==> src/rtl/im_loader_if.sv <==
// Byte-stream / instruction-memory bus of the program loader.
// The master side feeds the stream and observes the loader. The slave side is the loader itself.
interface im_loader_if;
  logic        start;
  logic        byte_valid;
  logic [7:0]  byte_data;
  logic        byte_ready;
  logic        im_we;
  logic [31:0] im_waddr;
  logic [31:0] im_wdata;
  logic        cpu_hold;
  logic        done;
  logic        err;

  modport master (
    output start, byte_valid, byte_data,
    input  byte_ready, im_we, im_waddr, im_wdata, cpu_hold, done, err
  );

  modport slave (
    input  start, byte_valid, byte_data,
    output byte_ready, im_we, im_waddr, im_wdata, cpu_hold, done, err
  );
endinterface

==> src/rtl/im_loader.sv <==
// Program loader: parses a big-endian word-count header followed by
// big-endian instruction words from a byte stream. Each word is written into
// instruction memory starting at 0x3000. The CPU is held until the load completes.
module im_loader (
  input  logic        clk,
  input  logic        reset,
  im_loader_if.slave  bus
);

  typedef enum logic [2:0] {
    IDLE, LEN_HI, LEN_LO, DATA, WRITE, DONE, ERR
  } state_t;

  localparam logic [31:0] IM_BASE   = 32'h0000_3000;
  localparam logic [15:0] MAX_WORDS = 16'd4096;

  state_t      state, state_nxt;
  logic [15:0] n_words;
  logic [12:0] word_idx;
  logic [1:0]  byte_idx;
  logic [31:0] word_reg;

  logic        xfer;
  logic [15:0] len_full;
  logic        len_bad;
  logic        last_word;

  assign xfer      = bus.byte_valid && bus.byte_ready;
  // The full count is formed from the latched high byte and the byte being accepted.
  assign len_full  = {n_words[15:8], bus.byte_data};
  assign len_bad   = (len_full == 16'd0) || (len_full > MAX_WORDS);
  assign last_word = ({3'b000, word_idx} == (n_words - 16'd1));

  // State register. Reset takes priority over every other input.
  always_ff @(posedge clk) begin
    // NOTE: sequential state uses non-blocking assignment so all flops update together at the edge.
    if (reset) state <= IDLE;
    else       state <= state_nxt;
  end

  // Next-state logic.
  always_comb begin
    // NOTE: a default assignment before the case keeps every path assigned and avoids inferred latches.
    state_nxt = state;
    unique case (state)
      IDLE:        if (bus.start) state_nxt = LEN_HI;
      LEN_HI:      if (xfer) state_nxt = LEN_LO;
      LEN_LO:      if (xfer) state_nxt = len_bad ? ERR : DATA;
      DATA:        if (xfer && (byte_idx == 2'd3)) state_nxt = WRITE;
      WRITE:       state_nxt = last_word ? DONE : DATA;
      DONE, ERR:   if (bus.start) state_nxt = LEN_HI;
      default:     state_nxt = IDLE;
    endcase
  end

  // Header, counters and word assembly. A word is shifted in MSB first.
  always_ff @(posedge clk) begin
    if (reset) begin
      n_words  <= '0;
      word_idx <= '0;
      byte_idx <= '0;
      word_reg <= '0;
    end else begin
      unique case (state)
        LEN_HI: if (xfer) n_words[15:8] <= bus.byte_data;
        LEN_LO: if (xfer) begin
          n_words[7:0] <= bus.byte_data;
          word_idx     <= '0;
          byte_idx     <= '0;
        end
        DATA: if (xfer) begin
          word_reg <= {word_reg[23:0], bus.byte_data};
          byte_idx <= byte_idx + 2'd1;
        end
        WRITE: if (!last_word) begin
          word_idx <= word_idx + 13'd1;
          byte_idx <= '0;
        end
        default: ;
      endcase
    end
  end

  // Outputs are decoded from the state alone. The write address and data are driven only during WRITE
  // and are zero otherwise.
  always_comb begin
    bus.byte_ready = 1'b0;
    bus.im_we      = 1'b0;
    bus.im_waddr   = '0;
    bus.im_wdata   = '0;
    bus.cpu_hold   = 1'b1;
    bus.done       = 1'b0;
    bus.err        = 1'b0;
    unique case (state)
      LEN_HI, LEN_LO, DATA: bus.byte_ready = 1'b1;
      WRITE: begin
        bus.im_we    = 1'b1;
        bus.im_waddr = IM_BASE + {17'd0, word_idx, 2'b00};
        bus.im_wdata = word_reg;
      end
      DONE: begin
        bus.done     = 1'b1;
        bus.cpu_hold = 1'b0;
      end
      ERR:     bus.err = 1'b1;
      default: ;
    endcase
  end

endmodule

==> src/flat_wrapper.sv <==
// flat-port wrapper written by rule: the top's interface ports become plain ports
module im_loader_flat 
  (clk, reset, bus_start, bus_byte_valid, bus_byte_data, bus_byte_ready, bus_im_we, bus_im_waddr, bus_im_wdata, bus_cpu_hold, bus_done, bus_err);
  im_loader_if bus_i ();
  input  logic clk;
  input  logic reset;
  input wire logic [$bits(bus_i.start)-1:0] bus_start;
  input wire logic [$bits(bus_i.byte_valid)-1:0] bus_byte_valid;
  input wire logic [$bits(bus_i.byte_data)-1:0] bus_byte_data;
  output wire logic [$bits(bus_i.byte_ready)-1:0] bus_byte_ready;
  output wire logic [$bits(bus_i.im_we)-1:0] bus_im_we;
  output wire logic [$bits(bus_i.im_waddr)-1:0] bus_im_waddr;
  output wire logic [$bits(bus_i.im_wdata)-1:0] bus_im_wdata;
  output wire logic [$bits(bus_i.cpu_hold)-1:0] bus_cpu_hold;
  output wire logic [$bits(bus_i.done)-1:0] bus_done;
  output wire logic [$bits(bus_i.err)-1:0] bus_err;
  assign bus_i.start = bus_start;
  assign bus_i.byte_valid = bus_byte_valid;
  assign bus_i.byte_data = bus_byte_data;
  assign bus_byte_ready = bus_i.byte_ready;
  assign bus_im_we = bus_i.im_we;
  assign bus_im_waddr = bus_i.im_waddr;
  assign bus_im_wdata = bus_i.im_wdata;
  assign bus_cpu_hold = bus_i.cpu_hold;
  assign bus_done = bus_i.done;
  assign bus_err = bus_i.err;
  im_loader u_core (.clk(clk), .reset(reset), .bus(bus_i));
endmodule
==> config.mk <==
export PLATFORM = ihp-sg13g2
export DESIGN_NAME = im_loader_flat
export DESIGN_NICKNAME = d
export VERILOG_FILES = /design/src/rtl/im_loader_if.sv /design/src/rtl/im_loader.sv /design/src/flat_wrapper.sv
export SDC_FILE = /design/constraint.sdc
export NUM_CORES = 1
export LEC_CHECK = 0
export ABC_AREA = 1
export BUFFER_PORTS_ARGS = -buffer_cell sg13g2_buf_2
export CORE_MARGIN = 20
export CORE_UTILIZATION = 36
export DETAILED_ROUTE_END_ITERATION = 16
export HOLD_SLACK_MARGIN = 0.02
export PLACE_DENSITY = 0.55
export SLEW_MARGIN = 30
export SYNTH_ARGS = -nofsm -noshare
export SYNTH_HDL_FRONTEND = slang
export SYNTH_SLANG_ARGS = --single-unit
==> constraint.sdc <==
create_clock -name clk -period 1.65 [get_ports clk]
set_input_delay 0.165 -clock clk [delete_from_list [all_inputs] [get_ports clk]]
set_output_delay 0.165 -clock clk [all_outputs]
set_load 0.005 [all_outputs]
* Word-level counts from Yosys, hierarchy flattened
Cells that the tools add are included.
** Operators by class
- Add/sub/neg operators :: 4
- $lt $le $gt $ge :: 1
- Eq/ne operators :: 14
- Muxes and demuxes :: 21
- Reductions and logical operators :: 15
** Operators by type and width (count)
- two-way mux 32 bit :: 2
- two-way mux 13 bit :: 2
- case mux 13 bit (2 select lines) :: 1
- two-way mux 3 bit :: 6
- adder 14 x 15 -> 16 bit (first input constant) :: 1
- == test 13 x 16 -> 1 bit :: 1
- greater-than comparator 16 x 13 -> 1 bit (second input constant) :: 1
- logical NOT 16 bit :: 1
- subtractor 16 x 1 -> 16 bit (second input constant) :: 1
- case mux 3 bit (5 select lines) :: 1
- adder 13 x 1 -> 13 bit (second input constant) :: 1
- != test 2 x 1 -> 1 bit (second input constant) :: 5
- == test 3 bit (second input constant) :: 3
- AND reduction 4 bit :: 2
- == test 3 x 2 -> 1 bit (second input constant) :: 2
- two-way mux 2 bit :: 3
- case mux 2 bit (3 select lines) :: 1
- AND reduction 2 bit :: 3
- OR reduction 3 bit :: 2
- two-way mux 1 bit :: 5
- == test 3 x 1 -> 1 bit (second input constant) :: 1
- logical NOT 3 bit :: 1
- AND reduction 3 bit :: 1
- nonzero test 3 bit :: 1
- other kinds (6) :: 7
** Storage, ports and cells
- Flip-flop bits (word level) :: 66
- Output and inout bits :: 69

* Longest topological paths before layout
Gate-level depths: netlist (run 1).
- Depth in word-level cells :: 7
- Depth in mapped cells :: 23

* Worst setup path before layout (run 1)
No wires, ideal clock.
- Path kind :: flip-flop to flip-flop
- From :: register u_core.n_words[1]
- To :: register u_core.word_idx[12]
- Library setup time :: 118 ps
- Arrival :: 1637 ps
- Data required time :: 1532 ps
- Slack :: -105 ps
- Stages on the path, launching flop included :: 19
- Buffers on the path :: 3
- Period minus slack after synthesis :: 1755 ps
- Cell sequence :: dfrbpq_1 nor2_2 nand4_1 buf_4 nor3_2 nand3_1 nor2_2 nand2_2 nand2_1 nand2_1 xnor2_1 nor2b_2 nand3_1 buf_4 nand2_2 nor2b_2 buf_8 nand2_1 nor2b_2
** On the way
- Word-level cells in the longest chain between the ends :: 4
** RTL lines
- start, declared :: line im_loader.sv:18 : logic [15:0] n_words;
- start signal, assigned :: line im_loader.sv:67 : n_words[7:0] <= bus.byte_data;
- subtractor 16 x 1 -> 16 bit :: line im_loader.sv:32 : assign last_word = ({3'b000, word_idx} == (n_words - 16'd1));
- == test 13 x 16 -> 1 bit :: line im_loader.sv:32
- != test 2 bit (no source line)
- AND reduction 3 bit (no source line)
- end signal, assigned :: line im_loader.sv:76 : word_idx <= word_idx + 13'd1;
- end, declared :: line im_loader.sv:19 : logic [12:0] word_idx;
Every way passes these cells.
A chain may end at the register's enable or synchronous reset.

* Final worst setup path (run 1)
- From :: register u_core.n_words[0]
- To :: register u_core.word_idx[5]
Same word-level chain as after synthesis.

==> PnR_summary.wiki, run 1 <==
{| class="wikitable"
! Metric !! Value
|-
| Result of the run || finished, violations left
|-
| Failing checks || fanout limit, setup timing
|-
| Remaining routing DRC violations || 0
|-
| Overall power of the completed layout || around 7000 uW
|-
| Detailed-router iteration count before antenna repair || 4
|-
| Final std cell area, no fill || around 0.0096 mm^2
|-
| Share of the synthesized area in the top cell type || 45.3%
|-
| CP arrival || between 2 and 2.5 ns
|-
| Global-route wire length before repair || ~25 mm
|-
| Vias after detailed routing || about 3800
|-
| Critical path startpoint category || flop
|-
| Leading register cell type out of synthesis || sg13g2_dfrbpq_1
|-
| Top Family by Delay on Critical Path || simple AND/OR/NAND/NOR gates
|-
| Tightest Hold Check Type || in -> reg
|-
| Largest net degree at the start of global routing || 17
|-
| Largest stage delay on the critical path || about 0.18 ns
|-
| Power per cell area || 738 mW/mm^2
|-
| Worst setup slack after placement || -0.195 ns
|-
| Final max-slew violation count || 0
|-
| TritonCTS clock tree || built
|-
| Synthesis-stage register bit count || 66
|-
| Final-stage net count || 763
|-
| Post-place instance area || 0.00856 mm^2
|-
| Layout-stage area growth over the synthesis result || 34.8%
|-
| Share of cells above drive strength 1 || ~20%
|-
| Startpoint of the worst hold path || bus_byte_data[0]
|-
| Post-Syn Area || 0.00714 mm^2
|-
| Portion of the clock cycle consumed by the worst path in the final layout || 111%
|-
| Boundary pin count || a little over 80
|-
| Flip-flop and latch area || between 0.003 and 0.004 mm^2
|-
| FP Rows || 36
|-
| Die H || 181 um
|-
| Clock latency of the later-clocked register in the worst-skew pair || around 0.30 ns
|-
| Number of antenna violations at the first check in global routing || 0
|-
| Max VDD drop || 13.0 mV
|-
| Setup repair after global routing missed its margin || yes
|-
| Via count of the first global-routing pass || ~4000
|-
| ANT cells || 0
|-
| Number of buffers created by CTS || 17
|-
| Core region area || around 0.019 mm^2
|-
| Mean instance size in the synthesized netlist || about 13 um^2
|-
| Global placer's final weighted congestion || about 0.51
|-
| Critical path launch point || u_core.n_words[0]$_SDFFE_PP0P_
|-
| Synth area leaders || sg13g2_dfrbpq_1 (45%), sg13g2_nand2_1 (9.2%), sg13g2_a21oi_1 (8.3%)
|-
| Number of tapcells || 0
|-
| Total Routing Usage GR || 6.59%
|-
| Clock tree buffer depth || 2
|-
| Setup crit end kind || flop
|-
| Starting utilization of the core area || 37.4%
|-
| Cells after synthesis || between 500 and 600
|-
| Setup-failing EPs final || 16
|-
| Clock sink count || 66
|-
| Relative slew slack || about 90%
|-
| Congestion Overflow GR || 0
|-
| Largest area contributor in the synthesized netlist || sg13g2_dfrbpq_1
|-
| Crit path max-delay cell type || sg13g2_dfrbpq_2
|-
| Critical-path cell list || nor2_2 -> nand4_1 -> buf_4 -> nor3_2 -> nand3_1 -> nor2_2 -> nand2_2 -> nand2_1 -> nand2_1 -> xnor2_1 -> nor2b_2 -> nand3_1 -> buf_4 -> nand2_2 -> nor2b_2 -> buf_2 -> nand2_1 -> nor2b_2
|-
| Critical path start-end classification || reg -> reg
|-
| Initial drt markers || approximately 140
|-
| Largest register FFs || 32
|-
| CTS clk-pin slew, worst paths || around 0.03 ns
|-
| Worst R2R Start || u_core.n_words[0]$_SDFFE_PP0P_
|-
| Number of H-tree branching levels || 4
|-
| Die outline width || approximately 180 um
|-
| Total of buffers placed on input and output ports || slightly above 60
|-
| Number of fill cells in the layout || approximately 1200
|-
| Area occupied by multi-input gates || about 0.0032 mm^2
|-
| Worst path setup slack after routing || -0.189 ns
|-
| Worst Max-Slew Pin Slew || about 0.25 ns
|-
| Routed wire length per instance || just over 20 um
|-
| Leakage || between 0.6 and 0.7 uW
|-
| Routed wire length || about 16 mm
|-
| Sequential area share after synthesis || between 40% and 50%
|-
| Count of cell types in the netlist || 27
|-
| Final worst clock skew || 0.00370 ns
|-
| Final count of hold timing violations || 0
|-
| Total die area || ~0.033 mm^2
|-
| Number of max-fanout violations in the final report || 1
|-
| Buf/Inv on CP || 3
|-
| Required time of the critical path || roughly 1.8 ns
|-
| Utilization after layout || around half
|-
| Routed Antenna Nets || 0
|-
| Post-Route Setup TNS || -2.63 ns
|-
| Clock tree root buffer cell || sg13g2_buf_8
|-
| Placed wire-length estimate || ~12 mm
|-
| Maximum clock rate || ~540 MHz
|-
| Clock period minus worst slack || between 1.5 and 2 ns
|-
| Yosys warnings || 1
|-
| Number of max-capacitance violations reported || 0
|-
| Biggest fanout along the worst timing path || 4
|-
| Via density || slightly above 5
|}
[power breakdown]
group | switching (uW) | internal (uW) | total, uW
Clock | 618 | 1470 | 2090
Sequential | 168 | 2670 | 2830
Combinational | 1210 | 969 | 2170
Total | 1990 | 5110 | 7100
[final timing paths]
check | to | cells after the start | slack (ns)
setup / recovery | u_core.word_idx[5]$_SDFFE_PP0P_ | 18 | -0.19
hold / removal | u_core.n_words[8]$_SDFFE_PP0P_ | 3 | 0.12
setup reg to reg | u_core.word_idx[5]$_SDFFE_PP0P_ | 18 | -0.19
hold reg to reg | u_core.word_reg[24]$_SDFFE_PP0P_ | 2 | 0.29
[cells in the final DEF, fill, tap and decap left out]
master and count:
sg13g2_nor2b_1 5, sg13g2_nor2_2 8, sg13g2_nand2_1 67, sg13g2_nand3_1 20
sg13g2_xnor2_1 12, sg13g2_tiehi 66, sg13g2_a21o_1 2, sg13g2_dfrbpq_1 62
sg13g2_buf_8 4, sg13g2_nor2b_2 9, sg13g2_nand4_1 9, sg13g2_or3_1 1
sg13g2_inv_2 3, sg13g2_dlygate4sd3_1 1, sg13g2_buf_4 5, sg13g2_a221oi_1 2
sg13g2_or2_1 1, sg13g2_buf_1 62, sg13g2_nor3_2 2, sg13g2_tielo 18
sg13g2_nor3_1 2, sg13g2_nor4_1 3, sg13g2_inv_1 93, sg13g2_o21ai_1 54
sg13g2_dfrbpq_2 4, sg13g2_buf_2 75, sg13g2_nand2b_1 1, sg13g2_a21oi_2 1
sg13g2_xor2_1 1, sg13g2_a21oi_1 64, sg13g2_nor2_1 65, sg13g2_buf_16 16
sg13g2_nand2_2 25
[kinds of logic after synthesis]
family          share of synthesized area [%]
compound gates                           15.9
xor+xnor                                 2.64
buf+inv                                  11.3
other cells                             0.203
simple gates                             24.7
flops                                    45.3
[worst register-to-register path, stage by stage, from the launching register on]
cell,delay (ns)
sg13g2_dfrbpq_2,0.18
sg13g2_nor2_2,0.07
sg13g2_nand4_1,0.10
sg13g2_buf_4,0.11
sg13g2_nor3_2,0.08
sg13g2_nand3_1,0.13
sg13g2_nor2_2,0.11
sg13g2_nand2_2,0.07
sg13g2_nand2_1,0.04
sg13g2_nand2_1,0.06
sg13g2_xnor2_1,0.09
sg13g2_nor2b_2,0.09
sg13g2_nand3_1,0.04
sg13g2_buf_4,0.11
sg13g2_nand2_2,0.05
sg13g2_nor2b_2,0.14
sg13g2_buf_2,0.13
sg13g2_nand2_1,0.05
sg13g2_nor2b_2,0.08
[synthesized netlist by cell type, types with 3 or more instances]
cell	instances
sg13g2_nor2_1	71
sg13g2_buf_4	3
sg13g2_nor2b_2	8
sg13g2_nor2b_1	6
sg13g2_dfrbpq_1	66
sg13g2_inv_1	82
sg13g2_a21oi_1	65
sg13g2_nor4_1	3
sg13g2_o21ai_1	54
sg13g2_nand4_1	9
sg13g2_xnor2_1	12
sg13g2_buf_1	40
sg13g2_nand3_1	20
sg13g2_nand2_1	90
[routing by layer]
layer | wire length (um) | GRT usage, % | vias up | share of wire (%)
Metal1 | - | - | 2105 | -
Metal2 | 8650 | 16.9 | 1681 | 56
Metal3 | 6640 | 10.2 | 52 | 43
Metal4 | 279 | 0 | 0 | 1.8
Metal5 | 0 | 0 | - | 0
[layout make-up]
| type | instances | share of cell area (%) |
|---|---|---|
| Inverter | 82 | 4.70 |
| Timing Repair Buffer | 146 | 13.4 |
| Sequential cell | 66 | 33.7 |
| Tie cell | 84 | 6.34 |
| Multi-Input combinational cell | 354 | 33.3 |
| Clock buffer | 17 | 7.79 |
| Clock inverter | 14 | 0.792 |
[metrics by stage]
stage	cells	hold WS (ns)
after floorplan	630	0.221
after global placement	725	0.280
after detailed placement	725	0.287
after CTS	758	0.103
after global routing	763	0.114
final	763	0.120
[repair_timing]
item | in CTS | in global routing
gates resized for setup | 12 | 32
setup buffers | 1 | 5
hold buffers | 1 | 0
gates cloned | 0 | 0
endpoints found under the hold margin | 2 | 0
pin swaps | 4 | 6
setup endpoints to repair | 16 | 30
(Power assumes the default switching activity.)
==> inputs of run 2 (changes only) <==
- ABC_AREA: 1 -> not set
==> PnR_summary.wiki, run 2 <==
{| class="wikitable"
! Metric !! Value
|-
| Result of the run || finished, violations left
|-
| Failing checks || fanout limit
|-
| Total Routing Usage GR || 6.85%
|-
| Maximum clock rate || slightly above 600 MHz
|-
| Remaining routing DRC violations || 0
|-
| Mean instance size in the synthesized netlist || ~14 um^2
|-
| Cell depth of the worst min-delay path || 2
|-
| Switching power as a share of total power || between 20% and 30%
|-
| Congestion Overflow GR || 0
|-
| Relative contribution of combinational cells to total power || 20.5%
|-
| Global-route wire length before repair || roughly 27 mm
|-
| Utilization after layout || roughly 48%
|-
| TritonCTS clock tree || built
|-
| FP Rows || 37
|-
| Flop-to-flop setup slack || ~0.0096 ns
|-
| Final max-slew violation count || 0
|-
| Starting utilization of the core area || 37.5%
|-
| Depth of the most critical reg-to-reg path || 9
|-
| End of the worst hold path || u_core.state[1]$_SDFFE_PP0P_
|-
| Boundary pin count || between 80 and 90
|-
| Cells after synthesis || 535
|-
| Routed wire length || between 15 and 20 mm
|-
| Number of max-capacitance violations reported || 0
|-
| Commonest cells in the synthesized netlist || sg13g2_nand2_1 (109), sg13g2_dfrbpq_1 (66), sg13g2_a21oi_1 (64), sg13g2_buf_1 (51), sg13g2_and2_1 (46)
|-
| Portion of the clock cycle consumed by the worst path in the final layout || just under 100%
|-
| Setup-failing EPs final || 0
|-
| Internal power || roughly 4200 uW
|-
| Total of buffers placed on input and output ports || between 60 and 70
|-
| Synth area leaders || sg13g2_dfrbpq_1 (43%), sg13g2_nand2_1 (10%), sg13g2_a21oi_1 (7.7%)
|-
| Largest area contributor in the synthesized netlist || sg13g2_dfrbpq_1
|-
| Number of antenna violations at the first check in global routing || 0
|-
| Number of buffers created by CTS || 17
|-
| Layout-stage area growth over the synthesis result || 28.6%
|-
| Leakage || 0.705 uW
|-
| Via density || approximately 5.3
|-
| Final count of hold timing violations || 0
|-
| CTS clk-pin slew, worst paths || around 0.03 ns
|-
| Share of cells above drive strength 1 || between 10% and 20%
|-
| Die H || between 150 and 200 um
|-
| Hold Buf Count CTS || 0
|-
| Final-stage net count || around 730
|-
| Die outline width || 185 um
|-
| Startpoint of the worst hold path || reset
|-
| Area occupied by multi-input gates || around 0.0037 mm^2
|-
| Sequential area share after synthesis || between 40% and 50%
|-
| Final worst clock skew || approximately 0.0046 ns
|-
| Number of fill cells in the layout || 1216
|-
| Proportion of power drawn by flip-flops and latches || between 40% and 50%
|-
| Biggest fanout along the worst timing path || 6
|-
| Clock tree root buffer cell || sg13g2_buf_8
|-
| Final std cell area, no fill || a little under 0.01 mm^2
|-
| Largest register FFs || 32
|-
| Initial drt markers || ~190
|-
| Yosys warnings || 1
|-
| Clock period minus worst slack || between 1.5 and 2 ns
|-
| Core region area || 0.0202 mm^2
|-
| Clock power frac || between 30% and 40%
|-
| Highest-count cells in the layout ignoring fill and taps || sg13g2_nand2_1 (108), sg13g2_buf_2 (72), sg13g2_buf_1 (68)
|-
| Most numerous cell in the Yosys netlist || sg13g2_nand2_1
|-
| Share of the synthesized area in the top cell type || between 40% and 50%
|-
| Number of max-fanout violations in the final report || 1
|-
| Routed wire length per instance || 23.2 um
|-
| Via count of the first global-routing pass || approximately 4100
|-
| Power per cell area || 574 mW/mm^2
|-
| Total die area || 0.0343 mm^2
|-
| Clock tree buffer depth || 2
|-
| Worst path setup slack after routing || roughly 0.0096 ns
|-
| Max VDD drop || approximately 13 mV
|-
| NetSw || approximately 1400 uW
|-
| Global placer's final weighted congestion || a little over 0.5
|-
| Critical path startpoint category || flop
|-
| Synthesis-stage register bit count || 66
|-
| Number of H-tree branching levels || 4
|-
| Required time of the critical path || 1.83 ns
|-
| Post-Syn Area || 0.00758 mm^2
|-
| Flip-flop and latch area || roughly 0.0032 mm^2
|-
| Number of tapcells || 0
|-
| Post-place instance area || approximately 0.009 mm^2
|-
| Detailed-router iteration count before antenna repair || 4
|-
| Setup crit end kind || flop
|-
| Critical path start-end classification || reg -> reg
|-
| ANT cells || 0
|-
| Count of cell types in the netlist || 34
|-
| CP arrival || ~1.8 ns
|-
| Overall power of the completed layout || ~5600 uW
|-
| Most frequent standard cell in the layout excluding fill and tap cells || sg13g2_nand2_1
|-
| Vias after detailed routing || 3900
|-
| Placed wire-length estimate || about 13 mm
|-
| Worst reg2reg path endpoint || u_core.word_idx[9]$_SDFFE_PP0P_
|-
| Worst Max-Slew Pin Slew || 0.260 ns
|-
| Post-Route Setup TNS || 0 ns
|-
| Clock sink count || 66
|-
| Tightest Hold Check Type || in -> reg
|-
| Largest net degree at the start of global routing || 17
|-
| Leading register cell type out of synthesis || sg13g2_dfrbpq_1
|-
| Setup repair after global routing missed its margin || yes
|-
| Clock latency of the later-clocked register in the worst-skew pair || about 0.29 ns
|-
| Worst setup slack after placement || -0.0385 ns
|-
| Worst R2R Start || u_core.n_words[1]$_SDFFE_PP0P_
|-
| Routed Antenna Nets || 0
|-
| Relative slew slack || between 80 and 90%
|}
[run 2: cell types whose count changed after synthesis, sizes merged, moves of 6 or more]
cell / before / now
a21oi: 65 / 73
nor4: 3 / 9
inv: 82 / 11
nor3: 4 / 12
a21o: 2 / 10
and2: 0 / 46
nor2: 73 / 32
nand2b: 1 / 9
mux2: 0 / 6
o21ai: 54 / 15
xor2: 1 / 8
buf: 44 / 63
nand2: 92 / 109
[run 2: layout make-up]
cell class | count | share of cell area, %
multi-input cells | 393 | 38.4
flip-flops and latches | 66 | 33.2
repair buffers | 146 | 13.0
clock buffers | 17 | 7.69
tie cells | 84 | 6.25
clock inverters | 14 | 0.782
inverters | 11 | 0.633
[run 2: how the worst max path moves through the flow]
stage	start	to	slack (ns)	cells after the start
4_1_cts	u_core.n_words[0]$_SDFFE_PP0P_	u_core.word_idx[9]$_SDFFE_PP0P_	0.001	8
5_1_grt	u_core.n_words[1]$_SDFFE_PP0P_	u_core.word_idx[3]$_SDFFE_PP0P_	-0.05	9
2_1_floorplan	u_core.n_words[0]$_SDFFE_PP0P_	u_core.word_idx[1]$_SDFFE_PP0P_	0.10	11
3_5_place_dp	u_core.n_words[5]$_SDFFE_PP0P_	u_core.word_idx[12]$_SDFFE_PP0P_	-0.04	9
3_3_place_gp	u_core.n_words[5]$_SDFFE_PP0P_	u_core.word_idx[12]$_SDFFE_PP0P_	0.002	9
6_report	u_core.n_words[1]$_SDFFE_PP0P_	u_core.word_idx[9]$_SDFFE_PP0P_	0.01	9
[run 2: metrics by stage]
stage,cells,hold slack [ns]
floorplan,617,0.266
global placement,691,0.287
detailed placement,691,0.291
CTS,722,0.0300
global route,731,0.0558
finish,731,0.0600
[run 2: power groups by stage]
stage                     clock [uW]  sequential, uW  combinational (uW)
after floorplan                    0            2340                 765
after global placement             0            2380                1080
after detailed placement           0            2380                1090
after CTS                       2130            2360                1100
after global routing            2210            2370                1290
final                           2090            2360                1150
[run 2: kinds of logic after synthesis]
family | count (synthesis) | synth area share (%)
other | 2 | 0.191
buffers and inverters | 74 | 8.47
AO/OA/AOI/OAI | 106 | 14.1
AND/OR/NAND/NOR | 264 | 29.8
XOR/XNOR | 17 | 3.26
multiplexers | 6 | 1.44
flip-flops | 66 | 42.7
[run 2: worst max-delay path: stages (launching register included)]
cell,delay (ns)
sg13g2_dfrbpq_1,0.19
sg13g2_or4_1,0.27
sg13g2_o21ai_1,0.13
sg13g2_nand4_1,0.14
sg13g2_a221oi_1,0.20
sg13g2_buf_1,0.12
sg13g2_and3_2,0.20
sg13g2_nor3_2,0.07
sg13g2_buf_2,0.10
sg13g2_a21o_1,0.11
[run 2: what timing repair did]
| action | 4_1_cts | 5_1_grt |
|---|---|---|
| setup endpoints to repair | 37 | 51 |
| resized for setup | 2 | 16 |
| setup buffers | 0 | 9 |
| pin swaps | 0 | 8 |
[run 2: metal layers]
metal | up-vias | global-route usage, % | wire, um
Metal1 | 2101 | - | -
Metal2 | 1733 | 17.0 | 9090
Metal3 | 66 | 11.0 | 7500
Metal4 | 0 | 0 | 374
Metal5 | - | 0 | 0
==> inputs of run 3 (changes only) <==
- CTS_BUF_LIST: not set -> sg13g2_buf_4
==> PnR_summary.wiki, run 3 (same netlist as run 2, synthesis figures left out) <==
{| class="wikitable"
! Metric !! Value
|-
| Worst Max-Slew Pin Slew || roughly 0.26 ns
|-
| Max VDD drop || slightly above 8 mV
|-
| Routed wire length || 16.8 mm
|-
| Initial drt markers || 150
|-
| Biggest fanout along the worst timing path || 6
|-
| Total die area || roughly 0.034 mm^2
|-
| Starting utilization of the core area || 37.5%
|-
| Number of antenna violations at the first check in global routing || 0
|-
| Power per cell area || ~470 mW/mm^2
|-
| Worst setup slack after placement || -0.0385 ns
|-
| Number of H-tree branching levels || 4
|-
| Tightest Hold Check Type || in -> reg
|-
| Clock period minus worst slack || 1.62 ns
|-
| Largest register FFs || 32
|-
| Layout-stage area growth over the synthesis result || 22.2%
|-
| Required time of the critical path || 1.82 ns
|-
| Placed wire-length estimate || 13.5 mm
|-
| Largest net degree at the start of global routing || 17
|-
| Global placer's final weighted congestion || about 0.52
|-
| Clock latency of the later-clocked register in the worst-skew pair || 0.29 ns
|-
| Via count of the first global-routing pass || 4100
|-
| Boundary pin count || 81
|-
| Routed wire length per instance || 22.9 um
|-
| Setup repair after global routing missed its margin || yes
|-
| Clock tree root buffer cell || sg13g2_buf_4
|-
| Die outline width || approximately 190 um
|-
| Share of cells above drive strength 1 || 16.2%
|-
| Post-Route Setup TNS || 0 ns
|-
| Final worst clock skew || approximately 0.011 ns
|-
| Final max-slew violation count || 0
|-
| Number of tapcells || 0
|-
| ANT cells || 0
|-
| Clock sink count || 66
|-
| CTS clk-pin slew, worst paths || 0.05 ns
|-
| Maximum clock rate || approximately 600 MHz
|-
| Total of buffers placed on input and output ports || 62
|-
| Critical path start-end classification || reg -> reg
|-
| Critical path startpoint category || flop
|-
| Number of buffers created by CTS || 17
|-
| Core region area || 0.0202 mm^2
|-
| Setup crit end kind || flop
|-
| Failing checks || fanout limit
|-
| Number of max-capacitance violations reported || 0
|-
| Leakage || between 0.7 and 0.8 uW
|-
| Via density || between 5 and 6
|-
| Worst path setup slack after routing || ~0.031 ns
|-
| Remaining routing DRC violations || 0
|-
| Result of the run || finished, violations left
|-
| Die H || 185 um
|-
| Portion of the clock cycle consumed by the worst path in the final layout || approximately 98%
|-
| Number of max-fanout violations in the final report || 1
|-
| Vias after detailed routing || between 3000 and 4000
|-
| Routed Antenna Nets || 0
|-
| Highest-count cells in the layout ignoring fill and taps || sg13g2_nand2_1 (108), sg13g2_buf_2 (73), sg13g2_buf_1 (68)
|-
| CP arrival || ~1.8 ns
|-
| Clock tree buffer depth || 2
|-
| Overall power of the completed layout || around 4300 uW
|-
| Detailed-router iteration count before antenna repair || 4
|-
| Hold Buf Count CTS || 0
|-
| Relative slew slack || approximately nine tenths
|-
| FP Rows || 37
|-
| Total Routing Usage GR || under 10%
|-
| Setup-failing EPs final || 0
|-
| TritonCTS clock tree || built
|-
| Most frequent standard cell in the layout excluding fill and tap cells || sg13g2_nand2_1
|-
| Final-stage net count || ~730
|-
| Global-route wire length before repair || between 20 and 30 mm
|-
| Final count of hold timing violations || 0
|-
| Congestion Overflow GR || 0
|}
## run 3: cell types whose count changed in the layout (fill, tap and decap cells not counted), sizes merged
cell and delta:
buf +2
## run 3: layer usage
layer	track usage, %	up-vias	wire length (um)
Metal5	0	-	6
Metal4	0	2	305
Metal3	11.2	56	7460
Metal2	16.5	1720	9000
Metal1	-	2108	-
## run 3: metrics by stage
stage	instances	utilization, %	cell area [um^2]	hold slack, ns
after CTS	722	45.1	9110	0.0246
final	733	45.9	9270	0.0528
after global placement	691	43.4	8770	0.287
after global routing	733	45.9	9270	0.0307
after detailed placement	691	43.4	8770	0.291
after floorplan	617	-	8180	0.266
## run 3: repair_timing
action,4_1_cts,5_1_grt
resized for setup,4,15
endpoints found under the setup margin,37,51
gates cloned,0,0
setup buffers,0,11
pin swaps,0,7
## run 3: final timing paths
check	from	endpoint	slack [ns]	depth (start not counted)
worst max-delay path	u_core.n_words[3]$_SDFFE_PP0P_	u_core.word_idx[9]$_SDFFE_PP0P_	0.03	11
worst min-delay path	reset	u_core.state[1]$_SDFFE_PP0P_	0.05	2
worst max register to register	u_core.n_words[3]$_SDFFE_PP0P_	u_core.word_idx[9]$_SDFFE_PP0P_	0.03	11
worst min register to register	u_core.word_reg[30]$_SDFFE_PP0P_	u_core.word_reg[30]$_SDFFE_PP0P_	0.30	2
## run 3: area by class of cell
type,count,area (um^2)
repair buffers,148,1300
clock inverters,14,76.2
multi-input cells,393,3730
tie cells,84,610
fillers,1259,10900
inverters,11,61.7
flip-flops and latches,66,3240
clock buffers,17,247
## run 3: worst max-delay path: stages, from the launching register on
cell and delay [ns]:
sg13g2_dfrbpq_2 0.20, sg13g2_buf_8 0.08, sg13g2_nor4_2 0.17, sg13g2_buf_2 0.13, sg13g2_nand3_1 0.10, sg13g2_xnor2_1 0.12
sg13g2_a221oi_1 0.13, sg13g2_buf_1 0.12, sg13g2_and3_2 0.20, sg13g2_nor3_2 0.06, sg13g2_buf_2 0.10, sg13g2_a21o_1 0.11
## run 3: power by group
part	total, uW	switching (uW)	internal, uW
Combinational	1140	683	461
Sequential	2350	63.2	2290
Clock	823	422	400
